### src/rtl/node_mac_sequencer.sv
// node_mac_sequencer: time-multiplexed fp32 neuron. One shared multiplier
// and one shared adder accumulate N_INPUTS activation*weight products, then
// the result is presented on a valid/ready output.
// Optional feature macro: NODE_RELU_EN (clamp negative results to +0.0).
//
// Handshakes: a beat/result transfers on a rising edge where valid & ready
// are both high. in_ready depends only on state (and is low during rst).
// out_valid never depends on out_ready. out_data is held stable while
// out_valid & ~out_ready.

// float_mult: fp32 multiply. Zero/denormal inputs give signed zero,
// mantissa truncated, exponent overflow saturates to infinity, underflow
// flushes to zero.
module float_mult (
  input  logic [31:0] a,
  input  logic [31:0] b,
  output logic [31:0] y
);
  logic [47:0]       p;
  logic [22:0]       mant;
  logic signed [9:0] e;
  logic              sgn;

  // Multiply mantissas, normalise by at most one place, range-check exponent.
  always_comb begin
    sgn  = a[31] ^ b[31];
    p    = {1'b1, a[22:0]} * {1'b1, b[22:0]};
    mant = p[47] ? p[46:24] : p[45:23];
    e    = $signed({2'b00, a[30:23]}) + $signed({2'b00, b[30:23]})
           - 10'sd127 + $signed({9'd0, p[47]});
    if (a[30:23] == 8'd0 || b[30:23] == 8'd0 || e <= 10'sd0)
      y = {sgn, 31'd0};
    else if (e >= 10'sd255)
      y = {sgn, 8'hff, 23'd0};
    else
      y = {sgn, e[7:0], mant};
  end
endmodule

// float_adder: fp32 add with two guard bits and truncation. Exact
// cancellation yields +0.0; zero/denormal operands count as zero.
module float_adder (
  input  logic [31:0] a,
  input  logic [31:0] b,
  output logic [31:0] y
);
  logic [31:0]       big, sml;
  logic [25:0]       mbig, msml, msh;
  logic [26:0]       s, sn;
  logic [7:0]        d;
  logic [4:0]        p, shift;
  logic signed [9:0] e;
  logic [22:0]       mant;

  // Align the smaller magnitude to the larger, add/subtract, renormalise.
  always_comb begin
    if (a[30:0] >= b[30:0]) begin
      big = a;
      sml = b;
    end else begin
      big = b;
      sml = a;
    end
    mbig  = (big[30:23] == 8'd0) ? 26'd0 : {1'b1, big[22:0], 2'b00};
    msml  = (sml[30:23] == 8'd0) ? 26'd0 : {1'b1, sml[22:0], 2'b00};
    d     = big[30:23] - sml[30:23];
    msh   = (d > 8'd25) ? 26'd0 : (msml >> d);
    if (big[31] == sml[31]) s = {1'b0, mbig} + {1'b0, msh};
    else                    s = {1'b0, mbig} - {1'b0, msh};
    e     = $signed({2'b00, big[30:23]});
    p     = 5'd0;
    for (int i = 0; i < 26; i++)
      if (s[i]) p = 5'(i);
    shift = 5'd25 - p;
    sn    = s << shift;
    mant  = sn[24:2];
    if (s[26]) begin
      mant = s[25:3];
      e    = e + 10'sd1;
    end else begin
      e    = e - $signed({5'd0, shift});
    end
    if (s == 27'd0 || e <= 10'sd0)
      y = 32'h0;
    else if (e >= 10'sd255)
      y = {big[31], 8'hff, 23'd0};
    else
      y = {big[31], e[7:0], mant};
  end
endmodule

module node_mac_sequencer #(
  parameter int N_INPUTS = 15,
  parameter int IDX_W    = $clog2(N_INPUTS)
) (
  input  logic             clk,
  input  logic             rst,
  input  logic             in_valid,
  output logic             in_ready,
  input  logic [31:0]      in_data,
  input  logic             in_last,
  output logic [IDX_W-1:0] w_addr,
  input  logic [31:0]      w_data,
  output logic             out_valid,
  input  logic             out_ready,
  output logic [31:0]      out_data,
  output logic             err
);
  typedef enum logic {ACCUM = 1'b0, OUTPUT = 1'b1} state_t;

  state_t           state_q, state_d;
  logic [IDX_W-1:0] idx_q, idx_d;
  logic [31:0]      acc_q, acc_d, out_data_d;
  logic             out_valid_d, err_d;
  logic [31:0]      prod, sum;
  logic             beat, last_cnt;

  float_mult  u_mult (.a(in_data), .b(w_data), .y(prod));
  float_adder u_add  (.a(acc_q),   .b(prod),   .y(sum));

  assign w_addr   = idx_q;
  assign in_ready = (state_q == ACCUM) && !rst;
  assign beat     = in_valid && in_ready;
  assign last_cnt = (idx_q == IDX_W'(N_INPUTS - 1));

  function automatic logic [31:0] shape(input logic [31:0] v);
`ifdef NODE_RELU_EN
    return v[31] ? 32'h0 : v;
`else
    return v;
`endif
  endfunction

  // Next-state and datapath: MAC per accepted beat, frame end loads result.
  always_comb begin
    state_d     = state_q;
    idx_d       = idx_q;
    acc_d       = acc_q;
    out_valid_d = out_valid;
    out_data_d  = out_data;
    err_d       = err;
    case (state_q)
      ACCUM: begin
        if (beat) begin
          // First beat loads the product directly; no add against stale acc.
          acc_d = (idx_q == '0) ? prod : sum;
          idx_d = idx_q + IDX_W'(1);
          if (last_cnt || in_last) begin
            idx_d       = '0;
            state_d     = OUTPUT;
            out_valid_d = 1'b1;
            out_data_d  = shape(acc_d);
            // Marker and count disagree: truncated or unterminated frame.
            if (in_last ^ last_cnt) err_d = 1'b1;
          end
        end
      end
      OUTPUT: begin
        if (out_ready) begin
          out_valid_d = 1'b0;
          state_d     = ACCUM;
        end
      end
      default: state_d = ACCUM;
    endcase
  end

  // State and output registers with synchronous reset.
  always_ff @(posedge clk) begin
    if (rst) begin
      state_q   <= ACCUM;
      idx_q     <= '0;
      acc_q     <= 32'h0;
      out_valid <= 1'b0;
      out_data  <= 32'h0;
      err       <= 1'b0;
    end else begin
      state_q   <= state_d;
      idx_q     <= idx_d;
      acc_q     <= acc_d;
      out_valid <= out_valid_d;
      out_data  <= out_data_d;
      err       <= err_d;
    end
  end
endmodule
### config.mk
export PLATFORM = ihp-sg13g2
export DESIGN_NAME = node_mac_sequencer
export DESIGN_NICKNAME = d
export VERILOG_FILES = /design/src/rtl/node_mac_sequencer.sv
export SDC_FILE = /design/constraint.sdc
export NUM_CORES = 2
export LEC_CHECK = 0
export BUFFER_PORTS_ARGS = -buffer_cell sg13g2_buf_2
export CAP_MARGIN = 20
export CORE_UTILIZATION = 55
export CTS_CLUSTER_SIZE = 6
export DETAILED_ROUTE_END_ITERATION = 12
export PLACE_DENSITY_LB_ADDON = 0.1
export SYNTH_ARGS = -nofsm -noshare
export SYNTH_HDL_FRONTEND = slang
export SYNTH_SLANG_ARGS = --single-unit
export TNS_END_PERCENT = 20
### constraint.sdc
create_clock -name clk -period 14.3 [get_ports clk]
set_input_delay 2.86 -clock clk [delete_from_list [all_inputs] [get_ports clk]]
set_output_delay 2.86 -clock clk [all_outputs]
set_load 0.01 [all_outputs]
# After elaboration in Yosys (flattened, before gate mapping)
# Cells that the tools add are included.
dict set report classes {
  multipliers 1
  magnitude_cmp 6
  bitwise_logic 3
  addsub 10
  shifts 2
  n_eq_ne 5
  n_mux 48
  reduce_logical 17
}
# cell n
set op_table {}
lappend op_table {{two-way mux 32 bit} 4}
lappend op_table {{two-way mux 31 bit} 3}
lappend op_table {{two-way mux 26 bit} 3}
lappend op_table {{two-way mux 5 bit} 10}
lappend op_table {{multiplier 24 x 24 -> 48 bit} 1}
lappend op_table {{two-way mux 23 bit} 2}
lappend op_table {{two-way mux 4 bit} 9}
lappend op_table {{logical NOT 8 bit} 4}
lappend op_table {{greater-or-equal comparator 31 bit} 1}
lappend op_table {{adder 26 x 26 -> 27 bit} 1}
lappend op_table {{logical NOT 27 bit} 1}
lappend op_table {{two-way mux 27 bit} 1}
lappend op_table {{left shift 27 x 5 -> 25 bit} 1}
lappend op_table {{subtractor 26 x 26 -> 27 bit} 1}
lappend op_table {{right shift 26 x 8 -> 26 bit} 1}
lappend op_table {{greater-or-equal comparator 10 x 9 -> 1 bit, second input constant} 2}
lappend op_table {{less-or-equal comparator 10 x 1 -> 1 bit, second input constant} 2}
lappend op_table {{two-way mux 3 bit} 4}
lappend op_table {{adder 10 x 2 -> 10 bit} 1}
lappend op_table {{two-way mux 10 bit} 1}
lappend op_table {{subtractor 10 x 8 -> 10 bit, second input constant} 1}
lappend op_table {{adder 8 x 1 -> 9 bit, second input constant} 1}
lappend op_table {{adder 8 x 8 -> 9 bit} 1}
lappend op_table {{subtractor 8 x 5 -> 9 bit} 1}
lappend op_table {{20 further kinds} 35}
dict set report word_totals {
  input_bits 69
  output_inout_bits 39
  ff_bits 71
  wordCells 98
}

# Depth between registers and ports, before layout
dict set report logic_depth {
  depth_word 46
  depth_mapped 102
  depth_no_buf 61
}

# By module
# A second synthesis with hierarchy kept.
dict set report hier_totals {
  hier_cells 7831
  area_unflattened_um2 85972.2
}
# module n_inst area_per_inst_um2 seq_area_each_um2 cells_per_inst
set by_module_without_submodules {}
lappend by_module_without_submodules {float_mult 1 57536.6 0.0 5475}
lappend by_module_without_submodules {float_adder 1 21954.5 0.0 2033}
lappend by_module_without_submodules {node_mac_sequencer 1 6481.0 3478.2 323}

# Worst setup path after synthesis
# Ideal clock, no wire load.
dict set report synth_timing {
  path_type {input port to flip-flop}
  start {in w_data[21]}
  end {reg acc_q[9]}
  cell_stages 91
  path_slack_ns 2.003
  arrival_time_ns 12.172
  setup_ns 0.125
  required_ns 14.175
  path_buffers 31
  cell_sequence {buf_8 buf_16 buf_16 buf_16 nor2b_1 o21ai_1 nand3_1 a221oi_1 xnor2_1 xnor2_1 xor2_1 xnor2_1 xor2_1 xnor2_1 xnor2_1 xor2_1 buf_8 mux2_1 (+55 left out) buf_8 or2_1 buf_2 buf_16 and2_1 o21ai_1 a21o_1 a221oi_1 xnor2_1 nor4_1 and4_1 buf_4 nor2_2 buf_8 nand3b_1 buf_8 buf_16 o21ai_1}
}
dict set report synth_via {
  elab_chain_len 45
  elab_cells_between_ends 61
  classes_between {add/sub (7); mul (1); order compare (6); eq/ne (1); shift (2); mux (39); reduce/logical (5)}
}
# item line_no
set synth_rtl {}
lappend synth_rtl {{start, declared} 103} ;# input logic [31:0] w_data,
lappend synth_rtl {{multiplier 24 x 24 -> 48 bit *} 27} ;# p = {1'b1, a[22:0]} * {1'b1, b[22:0]};
lappend synth_rtl {{adder 10 x 2 -> 10 bit} 30} ;# - 10'sd127 + $signed({9'd0, p[47]});
lappend synth_rtl {{greater-or-equal comparator 10 x 9 -> 1 bit / less-or-equal comparator 10 x 1 -> 1 bit (equally long branches)} {33, 31}}
lappend synth_rtl {{two-way mux 31 bit / logical OR 1 bit (equally long branches)} {33, 31}}
lappend synth_rtl {{two-way mux 31 bit *} 31} ;# if (a[30:23] == 8'd0 || b[30:23] == 8'd0 || e <= 10'sd0)
lappend synth_rtl {{parallel branches: the longest is 39 deep, another holds greater-or-equal comparator 31 bit} -}
lappend synth_rtl {{two-way mux 32 bit *} 146} ;# acc_d = (idx_q == '0) ? prod : sum;
lappend synth_rtl {{end signal, assigned} 173} ;# acc_q <= 32'h0;
lappend synth_rtl {{end signal, assigned} 180} ;# acc_q <= acc_d;
lappend synth_rtl {{end, declared} 113} ;# logic [31:0] acc_q, acc_d, out_data_d;
# Every way passes the cells marked *.
# A chain may end at the register's enable or synchronous reset.

# Worst setup path in the final report
dict set report layout_timing {
  start {in w_data[20]}
  end {reg acc_q[16]}
}
# Same word-level chain as after synthesis.

==> flow_summary.ini <==
[placed_design]
port_buffers = 107
place_congestion = 0.552
dp_hpwl_microns = 204000

[sta]
setup_viol = 0
drv_fanout = 1
holdWs_ns = 0.301
drv_slew = 0
skew_ns = 0.0188
min_period_ns = 13.77
finalHoldViolCount = 0
fin_crit_sh_pct = 96.3
clock.fmax_mhz = 72.6
tightest_slew_ns = 0.711
slew_headroom_pct = 71.7

[hold_path]
hold_end = out_valid
worstHoldPathType = flop to flop
worstHoldStart = out_valid
min_path_cells = 2

[layout]
mostFrequentLayoutCells = 1124 x nand2_1, 1108 x buf_1, 888 x o21ai_1
fin_util_pct = 53.8
nFillCells = 10800
antenna_cells = 0
drive_above_1_share_pct = 7.13
nNetsFinal = 8839
layout_commonest_cell = nand2_1
synthToLayoutAreaGrowth_pct = -3.01

[clocking]
cts.path.max_buffers = 2
clk_latency_ns = 0.24
htree_levels = 4
cts_buffers = 17
cts.sinks = 71
cts_tree = built
clockRootBuffer = buf_16
path_clk_slew_ns = 0.03
cts-hold-fix-buffers = 0

[grt]
grt_pass1_vias = 53100
antenna_found_initial = 0
grt_overflow = 0
grt_start_max_net_pins = 17
grt_pass1_wl_microns = 353000
grt_use_total_pct = 14.7

[critical_path]
cp_common_cell = o21ai_1
reg2reg_depth = 51
r2r_start = acc_q[4]
cp-start-kind = input port
r2r_setup_slack_ns = 7.08
arrival_ns = 13.87
r2r-end = acc_q[16]
cp_slowest_cell = xor2_1
required_ns = 14.40
critPathKind = input port to flop
critical_path_peak_fanout = 8
crit_path_max_incr_delay_ns = 0.25
cp-end-kind = flop

[synth]
synth_cells = 8403
synthFlopType = dfrbpq_1
syn_area_per_cell_sq_um = 11.1
synth_top_cell_by_area = xnor2_1
ys_types = 49
synthTopCellsByArea = xnor2_1 11%, nand2_1 8.8%, o21ai_1 8.7%
synth.top_cell.area_share_pct = 11.2
synth_area_sq_um = 92900
yosys_warnings = 1
seq_area_frac_synth_pct = 3.74
ys_ff_latch = 71

[die]
die_h_microns = 446
dieArea_sq_um = 199000
rows = 108
core_area_sq_um = 168000
die_w_microns = 446
nWellTaps = 0
initial_utilization_pct = 55.5
ioPinCount = 108

[job]
max_cap_viol_count = 0

[routing]
drtIter0Drc = 4545
wl_per_cell_microns = 27.0
first_pass_iters = 5
vias_per_cell = 6.69
postRouteAntennaNets = 0
drcViolationCount = 0
routed_wl_microns = 237000
routed-via-count = 58700

[outcome]
status = finished, violations left
violations = max-fanout violations
## final cells by class
class	count	area (sq um)	area share, %
clock buffers	17	771	0.855
clock inverters	9	49.0	0.0543
inverters	261	1490	1.65
multi-input cells	6844	71400	79.2
flip-flops and latches	71	3480	3.86
tie cells	71	515	0.572
repair buffers	1504	12500	13.8
## state kept, by name, summed over array words and instances, names as in the netlist
signal / count
out_valid: 1
state_q: 1
out_data: 32
w_addr: 4
err: 1
acc_q: 32
## through the flow
stage / TNS, ns / area (sq um) / setup slack [ns] / std cells
global placement: 0 / 87000 / 0.0992 / 8519
detailed placement: -0.907 / 87000 / -0.0464 / 8519
floorplan: 0 / 93400 / 2.00 / 8473
finish: 0 / 90100 / 0.531 / 8777
global route: -6.22 / 90100 / -0.185 / 8777
CTS: 0 / 87800 / 0.168 / 8545
## critical path, delay by kind of cell
kind	cells	cell delay (ns)
AO/OA/AOI/OAI	26	3.35
XOR/XNOR	7	1.14
buffers and inverters	25	3.14
multiplexers	2	0.39
AND/OR/NAND/NOR	21	2.96
## cell families (layout without fill, tap and decap cells)
family                    Yosys count  after routing  synth area share [%]
xor gates and xnor gates         1018           1018                  15.9
DFF                                71             71                  3.74
AOI/OAI and AO/OA                2173           2173                  24.0
other                               1             71               0.00781
muxes                             195            195                  3.97
and+or+nand+nor                  3458           3458                  32.8
buffers and inverters            1487           1791                  19.6
## layer usage
metal   track usage (%)  vias to the layer above  routed length [microns]
Metal5                0                        -                      267
Metal4             1.87                       39                    23700
Metal2             35.6                    26900                   113000
Metal3             22.5                     2740                    99900
Metal1                -                    29000                        -
## worst max-delay path by stage
stage | from | endpoint | slack, ns | depth (start not counted)
2_1_floorplan | w_data[21] | acc_q[9] | 2.00 | 91
3_3_place_gp | w_data[7] | out_data[13] | 0.1 | 81
3_5_place_dp | w_data[7] | out_data[13] | -0.05 | 80
4_1_cts | w_data[7] | out_data[18] | 0.17 | 83
5_1_grt | in_data[8] | out_data[4] | -0.18 | 83
6_report | w_data[20] | acc_q[16] | 0.53 | 81
## repair_timing
item                       in CTS  in global routing
setup buffers                   0                232
setup endpoints to repair       0                 64
resized for setup               0                 86
## Yosys cell counts (all sizes together) (100+ instances only)
master,n
nor3,192
xnor2,716
or2,167
and3,100
buf,1221
a21o,267
nand2b,206
a22oi,300
a21oi,569
a221oi,149
nand4,178
nor2,559
nand3,264
and2,258
o21ai,888
xor2,302
nand2,1158
inv,261
mux2,188
Power is not shown: default switching activity piles up to over one toggle a cycle in this logic, so the estimate is an artifact.
